$ cat src/rtl/inv_edge_counter_pkg.sv
// Shared types and defaults for the inverter edge counter and related cell-monitor stages.
package inv_edge_counter_pkg;

  localparam int unsigned DefCntW       = 16;
  localparam int unsigned DefGateCycles = 1024;
  localparam int unsigned DefTimerW     = 24;

  typedef enum logic {
    StIdle = 1'b0,
    StGate = 1'b1
  } state_e;

  // A single-byte result still gets a 1-bit selector so the port never collapses to zero width.
  function automatic int unsigned byte_sel_w(input int unsigned cnt_w);
    return (cnt_w / 8 > 1) ? $clog2(cnt_w / 8) : 1;
  endfunction

endpackage

$ cat src/rtl/inv_edge_counter_sync.sv
// Brings an asynchronous analog-cell output into the clk domain and flags its rising edges.
module edge_sync (
  input  logic clk,
  input  logic rst_n,
  input  logic d,
  output logic rise
);

  logic s1_q, s2_q, s3_q;

  always_ff @(posedge clk or negedge rst_n) begin
    if (!rst_n) begin
      s1_q <= 1'b0;
      s2_q <= 1'b0;
      s3_q <= 1'b0;
    end else begin
      s1_q <= d;
      s2_q <= s1_q;
      s3_q <= s2_q;
    end
  end

  assign rise = s2_q & ~s3_q;

endmodule

$ cat src/rtl/inv_edge_counter.sv
// Counts rising edges of the inverter output over a fixed gate window and exposes the
// latched, saturating count one byte at a time.
module inv_edge_counter
  import inv_edge_counter_pkg::*;
#(
  parameter int unsigned CNT_W       = DefCntW,
  parameter int unsigned GATE_CYCLES = DefGateCycles,
  parameter int unsigned TIMER_W     = DefTimerW
) (
  input  logic                          clk,
  input  logic                          rst_n,
  input  logic                          ena,
  input  logic                          sig_in,
  input  logic                          start,
  input  logic [byte_sel_w(CNT_W)-1:0]  byte_sel,
  output logic                          busy,
  output logic                          done,
  output logic                          ovf,
  output logic [7:0]                    data_out
);

  localparam int unsigned NumBytes = CNT_W / 8;
  localparam int unsigned SelW     = byte_sel_w(CNT_W);
  localparam logic [CNT_W-1:0]   CntMax    = '1;
  localparam logic [TIMER_W-1:0] TimerLoad = TIMER_W'(GATE_CYCLES - 1);

  logic rise;

  edge_sync u_edge_sync (
    .clk   (clk),
    .rst_n (rst_n),
    .d     (sig_in),
    .rise  (rise)
  );

  state_e             state_q, state_d;
  logic [CNT_W-1:0]   cnt_q, cnt_d, cnt_inc;
  logic [CNT_W-1:0]   result_q, result_d;
  logic [TIMER_W-1:0] timer_q, timer_d;
  logic               ovf_pend_q, ovf_pend_d;
  logic               ovf_q, ovf_d;
  logic               done_q, done_d;
  logic [7:0]         data_q, data_d;

  assign cnt_inc = (rise && (cnt_q != CntMax)) ? cnt_q + CNT_W'(1) : cnt_q;

  always_comb begin
    state_d    = state_q;
    cnt_d      = cnt_q;
    timer_d    = timer_q;
    ovf_pend_d = ovf_pend_q;
    result_d   = result_q;
    ovf_d      = ovf_q;
    done_d     = 1'b0;

    if (!ena) begin
      // Abort: drop the partial count, keep the last published result.
      state_d    = StIdle;
      cnt_d      = '0;
      ovf_pend_d = 1'b0;
    end else begin
      unique case (state_q)
        StIdle: begin
          if (start) begin
            state_d    = StGate;
            cnt_d      = '0;
            timer_d    = TimerLoad;
            ovf_pend_d = 1'b0;
          end
        end
        StGate: begin
          cnt_d      = cnt_inc;
          ovf_pend_d = ovf_pend_q | (cnt_inc == CntMax);
          if (timer_q == '0) begin
            // Terminal cycle: its own rise is folded into the published result.
            state_d  = StIdle;
            result_d = cnt_inc;
            ovf_d    = ovf_pend_d;
            done_d   = 1'b1;
          end else begin
            timer_d = timer_q - TIMER_W'(1);
          end
        end
        default: state_d = StIdle;
      endcase
    end
  end

  always_comb begin
    data_d = 8'h00;
    for (int unsigned i = 0; i < NumBytes; i++) begin
      if (byte_sel == SelW'(i)) data_d = result_q[8*i +: 8];
    end
  end

  always_ff @(posedge clk or negedge rst_n) begin
    if (!rst_n) begin
      state_q    <= StIdle;
      cnt_q      <= '0;
      timer_q    <= '0;
      ovf_pend_q <= 1'b0;
      result_q   <= '0;
      ovf_q      <= 1'b0;
      done_q     <= 1'b0;
      data_q     <= 8'h00;
    end else begin
      state_q    <= state_d;
      cnt_q      <= cnt_d;
      timer_q    <= timer_d;
      ovf_pend_q <= ovf_pend_d;
      result_q   <= result_d;
      ovf_q      <= ovf_d;
      done_q     <= done_d;
      data_q     <= data_d;
    end
  end

  assign busy     = (state_q == StGate);
  assign done     = done_q;
  assign ovf      = ovf_q;
  assign data_out = data_q;

endmodule

$ cat config.mk
export PLATFORM = asap7
export DESIGN_NAME = inv_edge_counter
export DESIGN_NICKNAME = d
export VERILOG_FILES = /design/src/rtl/inv_edge_counter_pkg.sv /design/src/rtl/inv_edge_counter_sync.sv /design/src/rtl/inv_edge_counter.sv
export SDC_FILE = /design/constraint.sdc
export NUM_CORES = 1
export LEC_CHECK = 0
export BUFFER_PORTS_ARGS = -buffer_cell BUFx2_ASAP7_75t_R
export CAP_MARGIN = 0
export CELL_PAD_IN_SITES_DETAIL_PLACEMENT = 1
export CELL_PAD_IN_SITES_GLOBAL_PLACEMENT = 1
export CORE_ASPECT_RATIO = 1.4
export CORE_UTILIZATION = 51
export CORNER = TC
export CTS_CLUSTER_SIZE = 12
export DETAILED_ROUTE_END_ITERATION = 16
export PLACE_DENSITY = 0.93
export SETUP_SLACK_MARGIN = 20.0
export SYNTH_ARGS = -nofsm -noshare
export SYNTH_HDL_FRONTEND = slang
export SYNTH_SLANG_ARGS = --single-unit
export TNS_END_PERCENT = 1
$ cat constraint.sdc
# times in ps, capacitances in fF
create_clock -name clk -period 430 [get_ports clk]
set_input_delay 64.5 -clock clk [delete_from_list [all_inputs] [get_ports clk]]
set_output_delay 64.5 -clock clk [all_outputs]
set_load 0.5 [all_outputs]
Yosys cells after proc, flatten, opt, wreduce, memory -nomap -nowiden
Index checks and enable logic that the tools add are counted. W data, S select, Z words.

Logic and storage cells: 44. Bits in read-only memories: 0. Input bits: 6. Output and inout port bits: 11. RAM bits: 0. Bits in registers: 71. Bits in latches: 0. Memories kept: 0.

$add $sub $neg: 2. $mul: 0. Shift-type cells: 0. Reductions and logical operators: 4. Divide/modulo/power cells: 0. Bitwise operators: 4. $lt $le $gt $ge: 0. Equal/unequal tests: 5. Mux-type cells: 18.

Operators by type and width (count): $mux W16 (3); $mux W24 (2); $pmux W24 S2 (1); $pmux W16 S2 (1); $logic_not A24 Y1 (1); $sub A24 B1 Y24 const B (1); $add A16 B1 Y16 const B (1); $eq A16 B16 Y1 const B (1); $ne A16 B16 Y1 const B (1); $mux W1 (8); $mux W8 (1); $reduce_and A3 Y1 (2); $ne A2 B2 Y1 const B (2); $pmux W1 S2 (2); $ne A3 B3 Y1 const B (1); $not A1 Y1 (2); $and A1 B1 Y1 (1); $logic_and A1 B1 Y1 (1); $or A1 B1 Y1 (1).

Depth between registers and ports, before layout
Gate-level depths: netlist of run 1.

Depth after elaboration: 8. Gate-level depth with buffers: 10.

Hierarchy
Synthesis of run 1 repeated with hierarchy kept, for this count alone.

Cells, all modules: 387. Area, all modules: 56.804 um^2.

By module, submodules not included: inv_edge_counter (sequential area each 25.777 um^2, area each 55.346 um^2, cells an instance 380, instances 1); edge_sync (sequential area each 1.137 um^2, area each 1.458 um^2, cells an instance 7, instances 1).

Worst setup path before layout of run 1
Ideal clock, no wire load.

Path kind: reg2reg. From: register cnt_q[2]. To: register ovf_q, in the netlist ovf. Stages on the path, launching flop included: 9. Setup slack: 46.9 ps. Data arrival time: 354.6 ps. Path buffers: 1. Required time: 401.5 ps. Clock period less this slack: 383.1 ps. Cell sequence: DFFASRHQNx1 > OR4x2 > OR3x1 > BUFx6f > OR4x1 > OA21x2 > OR4x1 > OR4x1 > AOI22x1.

Cells in the longest elaborated chain, start to end: 5.

RTL lines: from (decl) (RTL line inv_edge_counter.sv:37) `logic [CNT_W-1:0] cnt_q, cnt_d, cnt_inc;`; from (signal assigned) (RTL line inv_edge_counter.sv:108) `cnt_q <= cnt_d;`; parallel branches: the longest is 2 deep, another holds $add A16 B1 Y16; $mux W16 * (RTL line inv_edge_counter.sv:45) `assign cnt_inc = (rise && (cnt_q != CntMax)) ? cnt_q + CNT_W'(1) : cnt_q;`; $eq A16 B16 Y1 * (RTL line inv_edge_counter.sv:73) `ovf_pend_d = ovf_pend_q | (cnt_inc == CntMax);`; $or A1 B1 Y1 * (RTL line inv_edge_counter.sv:73); to (signal assigned) (RTL line inv_edge_counter.sv:112) `ovf_q <= ovf_d;`; to (decl) (RTL line inv_edge_counter.sv:41) `logic ovf_q, ovf_d;`.

Every way passes the cells marked *. A chain may end at the register's enable or synchronous reset.

Final worst setup path of run 1
From: register cnt_q[0]. To: register ovf_q, in the netlist ovf.

Same word-level chain as after synthesis.

==> results of run 1 <==
## where the power goes
part / internal (uW) / switching [uW]
sequential: 145 / 9.87
combinational: 18.9 / 29.5
clock: 79.5 / 65.2
total: 243 / 105
## worst min path at each step
stage                           from                to  slack (ps)  depth (start not counted)
global route                     ena       timer_q[23]          13                          2
detailed placement  u_edge_sync.s1_q  u_edge_sync.s2_q          48                          1
global placement    u_edge_sync.s1_q  u_edge_sync.s2_q          47                          1
finish                           ena       timer_q[23]          16                          2
CTS                           sig_in  u_edge_sync.s1_q         0.2                          1
floorplan                      rst_n              busy          43                          0
## per-layer routing
layer  share of wire (%)  up-vias
M2                    33     2229
M4                   5.8       24
M6                     0        0
M5                   1.7        0
M1                     -     1453
M7                     0        -
M3                    59      162
## final cells by class
type / count / area (um2) / share of cell area (%)
clock buffers: 14 / 1.808 / 2.806
inverters: 51 / 2.245 / 3.485
tie cells: 71 / 3.106 / 4.820
flip-flops and latches: 71 / 26.91 / 41.77
clock inverters: 1 / 0.07290 / 0.1131
multi-input cells: 245 / 25.31 / 39.28
well taps: 90 / 2.624 / 4.073
repair buffers: 29 / 2.347 / 3.643
## cell families (layout without fill, tap and decap cells)
| group | count (synthesis) | count (layout) | share of synthesized area (%) |
|---|---|---|---|
| flip-flops | 71 | 71 | 47.85 |
| other | 1 | 71 | 0.07776 |
| XOR/XNOR | 6 | 6 | 1.737 |
| buffers and inverters | 71 | 95 | 7.076 |
| AO/OA/AOI/OAI | 108 | 108 | 21.15 |
| AND/OR/NAND/NOR | 131 | 131 | 22.11 |
## cell usage in the layout (no fill, tap or decap)
cell and count:
DFFASRHQNx1 71, TIEHIx1 71, INVx1 50, AO21x1 33, AND3x1 29, OA21x2 25
NAND2x1 20, BUFx2 18, AND2x2 16, AOI21x1 16, OAI22x1 14, AND4x1 12
NOR2x1 11, OAI21x1 11, OR4x1 11, BUFx3 11, OR3x1 9, BUFx4 9
OR4x2 7, AOI22x1 6, OR2x2 5, OR5x1 4, XNOR2x2 4, BUFx10 4
AND5x1 2, NOR3x1 2, AND2x4 1, INVx2 1, AO22x1 1, OA22x2 1
OA211x2 1, OR2x4 1, XNOR2x1 1, XOR2x2 1, AND4x2 1, INVx3 1
BUFx6f 1
## state kept, by name, summed over array words and instances, names as in the netlist, 8 cells and up
name,count
data_out,8
cnt_q,16
timer_q,24
result_q,16
## stage by stage
stage	worst slack [ps]	power [uW]	hold slack [ps]	util (%)
floorplan	46.91	195.7	43.34	-
CTS	32.60	348.7	0.2285	60.18
global placement	40.66	205.6	47.02	58.42
finish	29.75	347.9	15.73	60.25
detailed placement	34.98	206.8	47.90	58.42
global route	26.22	358.3	13.09	60.25
## critical path, cell delays in order, from the launching register on
cell and delay, ps:
DFFASRHQNx1 75, OR4x2 56, OR3x1 57, OR4x1 55
OA21x2 34, OR4x1 39, OR4x1 46, AOI22x1 18
==> results.cfg, run 1 <==
[run_status]
outcome = finished, final reports clean

[yosys]
ys_seq_elements = 71
ys_seq_area_share_pct = 47.85
synth_cells = 388
synth.most_common_cell = DFFASRHQNx1
yosysTopAreaCellShare_pct = 47.85
synth.area.top_cells = DFFASRHQNx1 48%, AO21x1 5.1%, OA21x2 4.5%
synthFlopType = DFFASRHQNx1
synth_commonest_cells = 71 x DFFASRHQNx1, 50 x INVx1, 33 x AO21x1, 29 x AND3x1, 25 x OA21x2
yosysUniqueCellTypes = 35
yosysTopAreaCell = DFFASRHQNx1
postSynthAreaPerCell_um2 = 0.1450
yosys_warnings = 1
async_flop_share_pct = 100.0
syn_area_um2 = 56.25

[floorplanning]
die_x_um = 10.88
start_util_pct = 52.60
dieArea_um2 = 156.9
die_h_um = 14.43
rows = 45
io_pins = 17
fp.coreArea_um2 = 106.9

[job]
max_cap_violations = 0

[sta]
fin_crit_ps = 400.3
timing.setup.tns_ps = 0
rsz0062_at_grt = no
fin_worst_skew_ps = 4.617
fin_crit_sh_pct = 93.08
slew_violations = 0
worst_slew_pin_slew_ps = 172.0
finalSetupViolCount = 0
fmax_ghz = 2.498
relSlewSlack_pct = 46.23
hold_violations = 0

[worst_hold_path]
holdCritPathClass = in -> reg

[detailed_routing]
wl_m3_um = 639
routed-wl-m4_um = 63
vias = 3868
drc = 0
drtIter0Drc = 126
m2_length_um = 364
ant_nets = 0
avgViaCountPerCell = 6.762
totalWireLength_mm = 1.087
drt-pass1-iter-count = 4
post_drt_wl_per_cell_um = 1.900

[cts]
htree_levels = 3
clk_pin_slew_worst_paths_ps = 22
clock-sinks = 71
clkLatencyLatePin_ps = 63
cts_root_buf = BUFx4
cts_tree = done
cts_buffer_depth = 2
numCtsBuffers = 9
ctsResizeCount = 0
cts_setup_buffers = 0
holdBufCountCts = 0

[finish]
fin_area_um2 = 64.43
fin_cells = 572
drive_gt1_share_pct = 22.41
fillCellCount = 785
num_antenna_cells = 0
fin_nets = 484
syn_to_final_growth_pct = 14.54

[place]
dp_cells = 556
place_area_um2 = 62.48
dp_hpwl_um = 809.9
portBuffers = 16
globalplace.congestion = 0.6026

[worst_setup_path]
cp-start-kind = flop
startpoint = cnt_q[0]
worstReg2RegStart = cnt_q[0]
cp_max_fo = 9
crit_arrival_ps = 443
path_class = reg -> reg
worst_ep_required_time_ps = 473
rr_endpoint = ovf
rrSetupSlack_ps = 30
ff2ff_path_depth = 7
crit_path_end_kind = flop
worstSetupEndpoint = ovf

[grt]
grt-busiest-layer = M3
grt_max_degree = 38
grtUsageTotal_pct = 8.932
use_m2_pct = 17.36
grt_pass1_wl_mm = 1.834
use_m4_pct = 2.011
grt_pass1_vias = 3765
grt_overflow = 0
m3_usage_pct = 21.13

[power]
p_leak_uw = 0.04739
vdd_drop_max_mv = 1.545
cellPowerDensity_nw_per_um2 = 5399
No activity file was read; power rests on OpenSTA's default activity.
==> run 2: changes to the inputs <==
--- a/config.mk
+++ b/config.mk
@@ -14,7 +14,7 @@
 export CORNER = TC
 export CTS_CLUSTER_SIZE = 12
 export DETAILED_ROUTE_END_ITERATION = 16
-export PLACE_DENSITY = 0.93
+export PLACE_DENSITY_LB_ADDON = 0.1
 export SETUP_SLACK_MARGIN = 20.0
 export SYNTH_ARGS = -nofsm -noshare
 export SYNTH_HDL_FRONTEND = slang
==> results.cfg, run 2 (same netlist as run 1, synthesis figures left out) <==
[run_status]
outcome = finished, final reports clean

[detailed_routing]
drt-pass1-iter-count = 3
avgViaCountPerCell = 6.735
ant_nets = 0
totalWireLength_mm = 1.122
vias = 3866
post_drt_wl_per_cell_um = 1.955
drtIter0Drc = 90
drc = 0

[finish]
fin_nets = 485
final_util_pct = 60.30
num_antenna_cells = 0
fillCellCount = 798
final_cell_mix = 71 x DFFASRHQNx1, 71 x TIEHIx1, 50 x INVx1
syn_to_final_growth_pct = 14.64
reg_top3 = timer_q (24), cnt_q (16), result_q (16)
drive_gt1_share_pct = 22.73
largest_reg_flops = 24
regMostFlops = timer_q

[worst_setup_path]
path_class = reg -> reg
crit_arrival_ps = 444
cp_max_fo = 9
rrSetupSlack_ps = 30
rr_endpoint = ovf
crit_path_end_kind = flop
worstReg2RegStart = cnt_q[0]
cp-start-kind = flop
ff2ff_path_depth = 7
worst_ep_required_time_ps = 474

[power]
vdd_drop_max_mv = 2.070
p_leak_uw = 0.04755
cellPowerDensity_nw_per_um2 = 5350

[cts]
cts_setup_buffers = 0
clock-sinks = 71
cts_root_buf = BUFx4
numCtsBuffers = 9
htree_levels = 3
clk_pin_slew_worst_paths_ps = 24
cts_buffer_depth = 2
clkLatencyLatePin_ps = 63
holdBufCountCts = 1
ctsResizeCount = 0
cts_tree = done

[sta]
timing.setup.tns_ps = 0
fin_crit_ps = 399.6
relSlewSlack_pct = 31.29
rsz0062_at_grt = no
worst_slew_pin_slew_ps = 219.9
fin_crit_sh_pct = 92.94
finalSetupViolCount = 0
fmax_ghz = 2.502
slew_violations = 0
hold_violations = 0
fin_worst_skew_ps = 4.730

[floorplanning]
fp.coreArea_um2 = 106.9
dieArea_um2 = 156.9
io_pins = 17
die_x_um = 10.88
die_h_um = 14.43
start_util_pct = 52.60
rows = 45

[place]
dp_hpwl_um = 819.8
portBuffers = 16
globalplace.congestion = 0.5856

[grt]
grt_pass1_vias = 3781
grt_max_degree = 55
grtUsageTotal_pct = 8.924
grt_overflow = 0
grt_pass1_wl_mm = 1.820

[job]
max_cap_violations = 0

[worst_hold_path]
holdCritPathClass = in -> async
## run 2: through the flow
| stage | worst slack (ps) | cell area [um2] | cells | total power [uW] | hold WS [ps] |
|---|---|---|---|---|---|
| 2_1_floorplan | 46.91 | 59.31 | 458 | 195.7 | 43.34 |
| 3_3_place_gp | 40.31 | 62.56 | 557 | 205.8 | 47.37 |
| 3_5_place_dp | 34.77 | 62.56 | 557 | 207.1 | 48.92 |
| 4_1_cts | 34.35 | 64.49 | 574 | 345.9 | 5.961 |
| 5_1_grt | 23.65 | 64.49 | 574 | 355.3 | 4.883 |
| 6_report | 30.36 | 64.49 | 574 | 345.0 | 6.278 |
## run 2: worst max-delay path, cell delays in order, from the launching register on
cell	delay, ps
DFFASRHQNx1	75
OR4x2	56
OR3x1	58
OR4x1	55
OA21x2	33
OR4x1	39
OR4x1	46
AOI22x1	18
## run 2: report_power, final
group / leakage, uW / internal (uW) / switching (uW)
Sequential: 0.0119 / 145 / 9.87
Combinational: 0.0334 / 18.8 / 29.5
Clock: 0.00233 / 70.6 / 71.4
## run 2: worst max path at each step
stage	to	slack, ps	cells after the start	startpoint
finish	ovf	30	7	cnt_q[0]
detailed placement	ovf	35	7	cnt_q[0]
floorplan	ovf	47	8	cnt_q[2]
global placement	ovf	40	7	cnt_q[0]
CTS	ovf	34	7	cnt_q[0]
global route	ovf	24	7	cnt_q[1]
## run 2: area by class of cell
type	instances	area (um2)	area share (%)
sequential	71	26.91	41.74
timing repair buffer	30	2.435	3.776
clock buffer	13	1.575	2.442
tie	71	3.106	4.816
clock inverter	3	0.2770	0.4296
inverter	51	2.245	3.482
multi-input combinational	245	25.31	39.25
tap	90	2.624	4.070
## run 2: metal layers
metal | vias up | GRT usage [%] | wire length [um]
M3 | 126 | 21.32 | 655
M2 | 2266 | 17.20 | 389
M7 | - | 0 | 0
M4 | 18 | 1.709 | 51
M5 | 0 | 2.608 | 25
M1 | 1456 | - | -
M6 | 0 | 0 | 0
==> run 3: changes to the inputs <==
==> constraint.sdc (replaced) <==
# times in ps, capacitances in fF
create_clock -name clk -period 401 [get_ports clk]
set_input_delay 60.15 -clock clk [delete_from_list [all_inputs] [get_ports clk]]
set_output_delay 60.15 -clock clk [all_outputs]
set_load 0.5 [all_outputs]
==> results.cfg, run 3 (same netlist as run 1, synthesis figures left out) <==
[run_status]
outcome = finished, final reports clean

[worst_hold_path]
whs_endpoint = timer_q[23]
holdCritPathClass = in -> reg
hold_path_depth = 2
worstHoldStart = ena

[worst_setup_path]
rr_endpoint = ovf
worstReg2RegStart = cnt_q[7]
startpoint = cnt_q[7]
rrSetupSlack_ps = 25
path_class = reg -> reg
worst_ep_required_time_ps = 446
cp_max_fo = 6
cp-start-kind = flop
crit_arrival_ps = 421
crit_path_end_kind = flop
ff2ff_path_depth = 7

[finish]
fin_cells = 594
num_antenna_cells = 0
final_cell_mix = 71 x DFFASRHQNx1, 71 x TIEHIx1, 50 x INVx1
syn_to_final_growth_pct = 17.75
regMostFlops = timer_q
largest_reg_flops = 24
fin_area_um2 = 66.24
drive_gt1_share_pct = 25.99
reg_top3 = timer_q (24), cnt_q (16), result_q (16)
fin_nets = 505

[cts]
clk_pin_slew_worst_paths_ps = 26
cts_root_buf = BUFx4
numCtsBuffers = 9
clock-sinks = 71
cts_tree = done
cts_buffer_depth = 2
htree_levels = 3
clkLatencyLatePin_ps = 65

[floorplanning]
io_pins = 17
fp.coreArea_um2 = 106.9
rows = 45
die_h_um = 14.43
dieArea_um2 = 156.9
start_util_pct = 52.60
die_x_um = 10.88

[sta]
worst_slew_pin_slew_ps = 152.1
hold_violations = 0
fin_crit_sh_pct = 93.87
fmax_ghz = 2.657
fin_hold_ws_ps = 8.745
fin_ws_ps = 24.60
rsz0062_at_grt = yes
fin_worst_skew_ps = 4.297
fin_crit_ps = 376.4
relSlewSlack_pct = 52.47
slew_violations = 0
timing.setup.tns_ps = 0
finalSetupViolCount = 0

[place]
dp_hpwl_um = 849.7
dpl_worst_slack_ps = 15.21
place_area_um2 = 63.61
portBuffers = 16
dp_cells = 569
globalplace.congestion = 0.5799

[grt]
grt_overflow = 0
grt_pass1_vias = 3841
grtUsageTotal_pct = 9.238
grt_pass1_wl_mm = 1.861
grt_max_degree = 41

[detailed_routing]
avgViaCountPerCell = 6.586
ant_nets = 0
drc = 0
totalWireLength_mm = 1.163
post_drt_wl_per_cell_um = 1.958
drtIter0Drc = 124
drt-pass1-iter-count = 4
vias = 3912

[job]
max_cap_violations = 0

[power]
p_leak_uw = 0.05111
vdd_drop_max_mv = 1.898
cellPowerDensity_nw_per_um2 = 5378
-- run 3: cell count changes in the layout (fill, tap and decap cells not counted), sizes merged --
cell	delta
OR3	+1
INV	+3
BUF	+15
CKINVDC	+1
-- run 3: repair_timing --
item / 4_1_cts / 5_1_grt
setup endpoints to repair: 2 / 3
setup buffers: 2 / 5
hold buffers: 1 / 0
endpoints found under the hold margin: 1 / 0
gates cloned: 0 / 1
gates resized for setup: 1 / 1
pin swaps: 0 / 3
-- run 3: where the power goes --
group | switching (uW) | internal (uW) | total (uW) | leakage, uW
clock network | 87.0 | 50.7 | 138 | 0.00192
registers | 10.9 | 155 | 166 | 0.0119
logic | 32.1 | 20.5 | 52.7 | 0.0373
total | 130 | 226 | 356 | 0.0511
-- run 3: per-stage QoR --
step | utilization [%] | total power (uW)
finish | 61.94 | 356.2
floorplan | - | 209.9
CTS | 61.43 | 357.2
global placement | 59.48 | 221.0
detailed placement | 59.48 | 222.6
global route | 61.94 | 367.8
-- run 3: worst max-delay path by stage --
stage / cells past startpoint / endpoint
after global routing: 7 / ovf
after detailed placement: 7 / ovf
final: 7 / ovf
after global placement: 7 / ovf
after CTS: 7 / ovf
after floorplan: 8 / ovf
-- run 3: metal layers --
| metal | GRT usage (%) | part of all wire, % | wire length (um) |
|---|---|---|---|
| M2 | 17.67 | 33 | 384 |
| M3 | 21.75 | 58 | 675 |
| M4 | 1.734 | 5.4 | 63 |
| M5 | 3.339 | 3.4 | 39 |
| M6 | 0 | 0 | 0 |
| M7 | 0 | 0 | 0 |
-- run 3: worst max-delay path, cell delays in order, from the launching register on --
cell	delay [ps]
DFFASRHQNx1	75
OR4x2	63
NOR3x1	30
NOR2x1	37
AO21x1	39
OR4x2	47
OR4x1	47
AOI22x1	18
-- run 3: area by class of cell --
class | count | area [um2]
Tap cell | 90 | 2.624
Inverter | 51 | 2.245
Fill cell | 792 | 40.71
Multi-Input combinational cell | 246 | 25.43
Sequential cell | 71 | 26.91
Clock buffer | 9 | 0.9185
Tie cell | 71 | 3.106
Timing Repair Buffer | 49 | 4.097
Clock inverter | 7 | 0.9040
